### config.mk
export PLATFORM = asap7
export DESIGN_NAME = rle_run_expander
export DESIGN_NICKNAME = d
export VERILOG_FILES = /design/src/rtl/rle_run_expander.sv
export SDC_FILE = /design/constraint.sdc
export NUM_CORES = 1
export LEC_CHECK = 0
export BUFFER_PORTS_ARGS = -buffer_cell BUFx2_ASAP7_75t_R
export CAP_MARGIN = 20
export CORE_UTILIZATION = 25
export CORNER = TC
export DETAILED_ROUTE_END_ITERATION = 12
export PLACE_DENSITY = 0.52
export REMOVE_ABC_BUFFERS = 1
export SYNTH_ARGS = -nofsm -noshare
export SYNTH_HDL_FRONTEND = slang
export SYNTH_SLANG_ARGS = --single-unit
### constraint.sdc
# times in ps, capacitances in fF
create_clock -name clk -period 440 [get_ports clk]
set_clock_uncertainty 15 [all_clocks]
set_input_delay 88 -clock clk [delete_from_list [all_inputs] [get_ports clk]]
set_output_delay 88 -clock clk [all_outputs]
set_load 2 [all_outputs]
### src/rtl/rle_run_expander.sv
// rle_run_expander: expands (value, count) run pairs from a small FIFO into a one-sample-per-cycle stream
module rle_run_expander #(
  parameter int DATA_W     = 9,
  parameter int CNT_W      = 8,
  parameter int FIFO_DEPTH = 4
) (
  input  logic              clk,
  input  logic              rst,
  input  logic              in_valid,
  output logic              in_ready,
  input  logic [DATA_W-1:0] in_value,
  input  logic [CNT_W-1:0]  in_count,
  output logic              out_valid,
  input  logic              out_ready,
  output logic [DATA_W-1:0] out_sample,
  output logic              out_run_end,
  output logic              zero_cnt,
  output logic [15:0]       sample_total
);
  localparam int AW = $clog2(FIFO_DEPTH);
  typedef enum logic {IDLE, EXPAND} state_t;
  logic [DATA_W-1:0] val_mem_q [FIFO_DEPTH];
  logic [CNT_W-1:0]  cnt_mem_q [FIFO_DEPTH];
  logic [AW-1:0]     wr_q, rd_q;
  logic [AW:0]       occ_q;
  state_t            state_q, state_d;
  logic              valid_q, valid_d, end_q, end_d, zero_q, zero_d;
  logic [DATA_W-1:0] sample_q, sample_d;
  logic [CNT_W-1:0]  remain_q, remain_d;
  logic [15:0]       total_q, total_d;
  logic              push, pop, load, empty, full;
  logic [DATA_W-1:0] head_val;
  logic [CNT_W-1:0]  head_cnt;
  assign empty        = occ_q == '0;
  assign full         = occ_q == (AW+1)'(FIFO_DEPTH);
  assign in_ready     = !rst && !full;
  assign push         = in_valid && in_ready;
  assign head_val     = val_mem_q[rd_q];
  assign head_cnt     = cnt_mem_q[rd_q];
  assign out_valid    = valid_q;
  assign out_sample   = sample_q;
  assign out_run_end  = end_q;
  assign zero_cnt     = zero_q;
  assign sample_total = total_q;
  // Pair storage; contents need no reset because occupancy gates every read
  always_ff @(posedge clk) begin
    if (push) begin
      val_mem_q[wr_q] <= in_value;
      cnt_mem_q[wr_q] <= in_count;
    end
  end
  // FIFO pointers and occupancy; pointers wrap naturally at the power-of-2 depth
  always_ff @(posedge clk) begin
    if (rst) begin
      wr_q  <= '0;
      rd_q  <= '0;
      occ_q <= '0;
    end else begin
      wr_q  <= wr_q + AW'(push);
      rd_q  <= rd_q + AW'(pop);
      occ_q <= occ_q + (AW+1)'(push) - (AW+1)'(pop);
    end
  end
  // Run expansion: pop a pair, repeat its value count times, chain into the next run without a bubble
  always_comb begin
    state_d  = state_q;
    valid_d  = valid_q;
    sample_d = sample_q;
    end_d    = end_q;
    remain_d = remain_q;
    total_d  = total_q;
    zero_d   = 1'b0;
    pop      = 1'b0;
    load     = 1'b0;
    if (state_q == IDLE) begin
      pop    = !empty;
      load   = !empty && head_cnt != '0;
      zero_d = !empty && head_cnt == '0;
    end else if (out_ready) begin
      total_d  = total_q + 16'd1;
      remain_d = remain_q - CNT_W'(1);
      if (remain_q > CNT_W'(1)) begin
        end_d = remain_q == CNT_W'(2);
      end else if (!empty && head_cnt != '0) begin
        pop  = 1'b1;
        load = 1'b1;
      end else begin
        valid_d = 1'b0;
        state_d = IDLE;
      end
    end
    if (load) begin
      valid_d  = 1'b1;
      sample_d = head_val;
      remain_d = head_cnt;
      end_d    = head_cnt == CNT_W'(1);
      state_d  = EXPAND;
    end
  end
  // Output stage and bookkeeping registers
  always_ff @(posedge clk) begin
    if (rst) begin
      state_q  <= IDLE;
      valid_q  <= 1'b0;
      sample_q <= '0;
      end_q    <= 1'b0;
      remain_q <= '0;
      total_q  <= '0;
      zero_q   <= 1'b0;
    end else begin
      state_q  <= state_d;
      valid_q  <= valid_d;
      sample_q <= sample_d;
      end_q    <= end_d;
      remain_q <= remain_d;
      total_q  <= total_d;
      zero_q   <= zero_d;
    end
  end
endmodule

==> metrics.txt, run 1 <==
Sink Count=112; clock-pin slew on the worst setup and hold paths=37 ps; initial core utilization=25.3%; WL/cell=1.76 um; largest family of logic cells by synthesized area=simple AND/OR/NAND/NOR gates; switching portion of total power=33.9%; Num CTS Buffers=9; Vias/cell=6.13; Max transition margin=62.5%; pin count of the biggest net entering global routing=36; CP Launch Type=flip-flop; Fill cells=1390; Die W=19.4 um; Min-Delay Endpoint=val_mem_q[0][8]$_DFFE_PP_; WS Path Type=reg2reg; Worst Path Arrival=498 ps; flops & latches, synth=112; DR vias=4848; Post-DP HPWL=979 um; H-tree lvl count=3; endpoints failing hold=0; Crit path required time=487 ps; Power Dens Cells=16000 nW/um^2; CTS tree=done; global-route wire length before repair=2220 um; # rows=64; drt total wl=1390 um; failing checks=negative setup slack; Layout Nets=680; reg2reg setup slack=-11 ps; IO buf count=49; worst-case reg-to-reg path depth=12; Clock Root Buffer=BUFx4; Max-cap violations=0; worst hold stages=2; Crit Path Max Fanout=35; Internal Power=0.904 mW; status=complete, but fails checks; setup TNS=-10.8 ps; Synth-to-Final Area Change=13.1%; Iteration-0 DRC Markers=110; endpoint type of the worst setup path=flip-flop; IO Count=50; WL M4=63 um; diode count=0; Slew Limit Fails=0; Die ar.=377 sq um; hold_sp=in_value[8]; cells after synthesis=605; layout cell share with drive strength beyond 1=29.6%; CTS max path bufs=2; Antenna Nets Post-Route=0; adder-cell share of the synthesized area=0.269%; Max IR drop VDD=2950 uV; Yosys Warn Count=1; pre-CTS WS=-12.6 ps; reg2reg end=occ_q[2]$_SDFF_PP0_; Tot GR Track Use=4.59%; gr ovfl total=0; Leak=71.8 nW; clock share of power=13.6%; compound-gate portion of the synthesized area=21.7%; Peak Freq=2220 MHz; Comb pwr share=45.8%; M2 wire length=654 um; Util after Layout=28.6%; DR DRC count=0; Cell Area, Synth=75.8 sq um; vias in the first global route=4413; post-synthesis xor/xnor area fraction=2.35%; critical register-to-register path startpoint=rd_q[1]$_SDFF_PP0_; Hold Worst Slack=21.1 ps; minimum clock period=451 ps; net switching power=0.463 mW; Simple-Gate Fraction of Synth Area=24.1%; HP Class=in2reg; Worst Slack Setup Final=-10.8 ps; synthesized area per cell=0.125 sq um; final setup fails=1; count of cell types in the netlist=29; Worst-Skew Late Latency=70 ps; Routed M3 length=633 um; first drt pass iteration count=4; Flop pwr share=40.6%; RSZ-0062 raised after global routing=true; Worst-Margin Slew=120 ps; sequential share of the synthesized area=43.1%; Core Region=300 sq um; fin crit share=102%; Die H=19.4 um; Post-CTS Hold Buffers=0; global placement routability congestion=0.527
-- cells in the mapped netlist --
cell type	n	share of area, %
AND2x2	21	2.4
AND3x1	17	2.0
AND4x1	2	0.27
AND5x1	1	0.15
AO21x1	84	9.7
AO221x1	1	0.19
AO22x1	1	0.17
AO32x1	5	0.77
AOI211x1	1	0.23
AOI21x1	7	1.1
AOI221x1	1	0.27
BUFx12f	1	0.35
BUFx2	31	3.0
BUFx6f	3	0.58
DFFHQNx1	112	43
FAx1	1	0.27
INVx1	79	4.6
NAND2x1	49	5.7
NOR2x1	77	8.9
OA211x2	50	7.7
OA21x2	7	0.94
OAI21x1	4	0.62
OR2x2	11	1.3
OR3x1	18	2.1
OR4x1	6	0.81
OR4x2	1	0.15
OR5x1	3	0.46
XNOR2x1	1	0.23
XNOR2x2	10	2.1
-- sequential cells by signal (all words and copies together), names as in the netlist --
name          cells
remain_q          8
out_run_end       1
sample_total     16
cnt_mem_q        32
rd_q              2
out_valid         1
state_q           1
wr_q              2
occ_q             3
val_mem_q        36
out_sample        9
zero_cnt          1
-- power by group through the flow --
stage | registers [mW] | logic [mW] | clock network, mW
after global placement | 0.570 | 0.618 | 0
after global routing | 0.561 | 0.664 | 0.201
final | 0.554 | 0.626 | 0.186
after detailed placement | 0.569 | 0.619 | 0
after floorplan | 0.585 | 0.492 | 0
after CTS | 0.555 | 0.623 | 0.191
-- critical path, cell delays in order (launching register included) --
cell	delay [ps]
DFFHQNx2	67
BUFx12f	27
NAND2x1	12
OA211x2	38
OR4x1	42
OR4x2	47
OA211x2	36
NOR2x1	16
NOR2x1	16
FAx1	27
XNOR2x2	41
XNOR2x2	28
AND2x2	19
-- metal layers --
metal	part of all wire (%)	vias to the layer above	GRT usage, %
M1	-	2099	-
M2	47	2581	11.3
M3	45	136	8.39
M4	4.5	32	1.38
M5	3.1	0	1.39
M6	0	0	0
M7	0	-	0
-- kinds of logic (layout without fill, tap and decap cells) --
family | Yosys count | count (layout)
xor gates and xnor gates | 11 | 11
DFF | 112 | 112
buffers and inverters | 114 | 172
AOI/OAI and AO/OA | 161 | 161
adders and majority gates | 1 | 1
and+or+nand+nor | 206 | 206
-- stage by stage --
stage	std cells	power, mW	instance area, sq um
after CTS	789	1.37	85.5
after global placement	773	1.19	82.7
after global routing	791	1.43	85.7
final	791	1.37	85.7
after detailed placement	773	1.19	82.7
after floorplan	570	1.08	72.8
-- how the worst max path moves through the flow --
stage,cells past startpoint,start,slack [ps],end
final,12,rd_q[1]$_SDFF_PP0_,-11,occ_q[2]$_SDFF_PP0_
after detailed placement,11,rd_q[0]$_SDFF_PP0_,-13,occ_q[2]$_SDFF_PP0_
after global placement,11,rd_q[0]$_SDFF_PP0_,-10,occ_q[2]$_SDFF_PP0_
after floorplan,11,rd_q[1]$_SDFF_PP0_,-217,occ_q[2]$_SDFF_PP0_
after global routing,12,rd_q[1]$_SDFF_PP0_,-21,occ_q[2]$_SDFF_PP0_
after CTS,12,rd_q[1]$_SDFF_PP0_,-2,occ_q[2]$_SDFF_PP0_
-- placed cells by master, fill, tap and decap left out, drive strengths merged --
cell type	instances
AND2	21
AND3	17
AND4	2
AND5	1
AO21	84
AO22	1
AO221	1
AO32	5
AOI21	7
AOI211	1
AOI221	1
BUF	88
CKINVDC	3
DFFHQN	112
FA	1
INV	81
NAND2	49
NOR2	77
OA21	7
OA211	50
OAI21	4
OR2	11
OR3	18
OR4	7
OR5	3
XNOR2	11
-- area by class of cell --
class | count | area [sq um] | area share [%]
clock buffer | 11 | 1.47 | 1.72
clock inverter | 5 | 1.17 | 1.36
inverter | 79 | 3.47 | 4.05
multi-input combinational | 379 | 36.7 | 42.9
sequential | 112 | 32.7 | 38.1
tap | 128 | 3.73 | 4.36
timing repair buffer | 77 | 6.43 | 7.50
-- what timing repair did --
action | 4_1_cts | 5_1_grt
setup endpoints to repair | 1 | 4
setup buffers | 0 | 2
pin swaps | 0 | 1
gates resized for setup | 3 | 0
Power figures use the tool's default switching activity.
==> run 2, diff against run 1 <==
--- a/config.mk
+++ b/config.mk
@@ -5,12 +5,12 @@
 export SDC_FILE = /design/constraint.sdc
 export NUM_CORES = 1
 export LEC_CHECK = 0
-export BUFFER_PORTS_ARGS = -buffer_cell BUFx2_ASAP7_75t_R
 export CAP_MARGIN = 20
-export CORE_UTILIZATION = 25
+export CORE_UTILIZATION = 57
 export CORNER = TC
 export DETAILED_ROUTE_END_ITERATION = 12
-export PLACE_DENSITY = 0.52
+export DONT_BUFFER_PORTS = 1
+export PLACE_DENSITY = 0.86
 export REMOVE_ABC_BUFFERS = 1
 export SYNTH_ARGS = -nofsm -noshare
 export SYNTH_HDL_FRONTEND = slang
==> metrics.txt, run 2 (synthesis gave the netlist of run 1 again) <==
status=complete, but fails checks; failing checks=negative setup slack; Crit path required time=483 ps (-4 ps); overall power=1.33 mW (-2.8%); multi-input logic area=36.7 sq um (-0.16%); Worst-Skew Late Latency=70 ps (about the same); Worst-Margin Slew=171 ps (+51.1 ps); pin count of the biggest net entering global routing=36 (unchanged); Biggest register=val_mem_q; Power Dens Cells=16400 nW/um^2 (+2.5%); max reg flops=36 (unchanged); H-tree lvl count=3 (unchanged); gr ovfl total=0 (unchanged); CTS max path bufs=2 (unchanged); Post-DP HPWL=896 um (-8.5%); global-route wire length before repair=2150 um (-2.9%); Layout Nets=645 (-5.1%); DR DRC count=0 (unchanged); Die H=13.5 um (-30%); Clock Root Buffer=BUFx4; CP max stage cell=DFFHQNx2; Crit Path Max Fanout=14 (-60%); Leak=66.7 nW (-7.1%); DR vias=4941 (+1.9%); final setup fails=1 (unchanged); CP peak stage delay=73 ps (+6 ps); # rows=42 (-34%); Worst Path Arrival=490 ps (-8 ps); Worst Slack Setup Final=-7.25 ps (+3.57 ps); Sink Count=112 (unchanged); crit-path cells=BUFx6f, NAND2x1, OA211x2, OR4x1, OR4x2, OA211x2, NOR2x1, NOR2x1, FAx1, XNOR2x2, XNOR2x2, AND2x2; WL M4=124 um (+97%); Antenna Nets Post-Route=0 (unchanged); Tot GR Track Use=9.08% (+4.5 points); Num CTS Buffers=9 (unchanged); endpoints failing hold=0 (unchanged); Max-cap violations=0 (unchanged); IO Count=50 (unchanged); worst hold stages=1 (-1); Synth-to-Final Area Change=7.27%; IO buf count=0 (-100%); CTS tree=done; minimum clock period=447 ps (-3.57 ps); hold_sp=in_count[5]; drt total wl=1310 um (-6.2%); commonest non-fill, non-tap cell in the layout=DFFHQNx1; Register Area=32.7 sq um (unchanged); global placement routability congestion=0.556 (+5.5%); Peak Freq=2240 MHz (+0.80%); WS Path Type=reg2reg; HP Class=in2reg; M2 wire length=484 um (-26%); Core Region=130 sq um (-56%); first drt pass iteration count=4 (unchanged); Max transition margin=46.5% (-16 points); diode count=0 (unchanged); CP Launch Type=flip-flop; Die ar.=183 sq um (-51%); Routed M3 length=666 um (+5.2%); layout cell share with drive strength beyond 1=25.5% (-4.1 points); Iteration-0 DRC Markers=157 (+43%); fin crit share=102% (-0.81 points); worst-case reg-to-reg path depth=12 (unchanged); Max IR drop VDD=4630 uV (+57%); RSZ-0062 raised after global routing=true; reg2reg end=occ_q[2]$_SDFF_PP0_; Util after Layout=62.3% (+34 points); most frequent cells in the layout=DFFHQNx1, AO21x1, INVx1, NOR2x1, OA211x2; Vias/cell=6.94 (+13%); vias in the first global route=4712 (+6.8%); critical register-to-register path startpoint=rd_q[1]$_SDFF_PP0_; WL/cell=1.84 um (+4.2%); postcts setup bufs=0 (unchanged); Min-Delay Endpoint=cnt_mem_q[2][5]$_DFFE_PP_; pre-CTS WS=-4.39 ps (+8.20 ps); initial core utilization=58.1% (+33 points); Die W=13.5 um (-30%); reg2reg setup slack=-7 ps (+4 ps); endpoint type of the worst setup path=flip-flop; clock-pin slew on the worst setup and hold paths=33 ps (-4 ps); Fill cells=666 (-52%); Slew Limit Fails=0 (unchanged)
run 2: area by class of cell:
cell class / instances / share of cell area, %
timing repair buffer: 42 / 4.40
tap: 84 / 3.01
clock inverter: 6 / 1.60
inverter: 79 / 4.27
clock buffer: 10 / 1.38
sequential: 112 / 40.2
multi-input combinational: 379 / 45.1
run 2: worst max-delay path by stage:
| stage | start | slack (ps) | depth (start not counted) | end |
|---|---|---|---|---|
| after floorplan | rd_q[1]$_SDFF_PP0_ | -217 | 11 | occ_q[2]$_SDFF_PP0_ |
| after global placement | rd_q[1]$_SDFF_PP0_ | 0.9 | 12 | occ_q[2]$_SDFF_PP0_ |
| after global routing | rd_q[1]$_SDFF_PP0_ | -14 | 12 | occ_q[2]$_SDFF_PP0_ |
| final | rd_q[1]$_SDFF_PP0_ | -7 | 12 | occ_q[2]$_SDFF_PP0_ |
| after CTS | rd_q[1]$_SDFF_PP0_ | -4 | 12 | occ_q[2]$_SDFF_PP0_ |
| after detailed placement | rd_q[1]$_SDFF_PP0_ | -4 | 12 | occ_q[2]$_SDFF_PP0_ |
run 2: through the flow:
stage | cell area, sq um | hold WS [ps] | setup TNS (ps) | cells
4_1_cts | 79.9 | 0.309 | -4.25 | 693
3_3_place_gp | 77.3 | 51.2 | 0 | 675
2_1_floorplan | 72.8 | 48.3 | -3721 | 570
3_5_place_dp | 77.3 | 52.7 | -4.39 | 675
6_report | 81.3 | 4.74 | -7.25 | 712
5_1_grt | 81.3 | 0.207 | -14.5 | 712
run 2: what timing repair did:
action / 4_1_cts / 5_1_grt
setup endpoints to repair: 1 / 1
hold buffers: 1 / 18
cloned: 1 / 1
hold endpoints to repair: 5 / 65
resized for setup: 2 / 1
run 2: report_power, final:
part	switching [mW]	internal, mW	total [mW]
clock	0.111	0.0575	0.169
sequential	0.0770	0.480	0.557
combinational	0.272	0.331	0.604
run 2: critical path, delay by kind of cell, from the launching register on:
family,cells,cell delay [ps]
AOI/OAI and AO/OA,2,73
xor gates and xnor gates,2,70
buffers and inverters,1,30
DFF,1,73
adders and majority gates,1,27
and+or+nand+nor,6,147
run 2: routing by layer:
layer  part of all wire (%)  vias up  GRT usage [%]
M5                      2.4        0           2.68
M7                        0        -              0
M3                       51      267           18.9
M4                      9.5       32           3.40
M6                        0        0              0
M1                        -     2028              -
M2                       37     2614           19.3
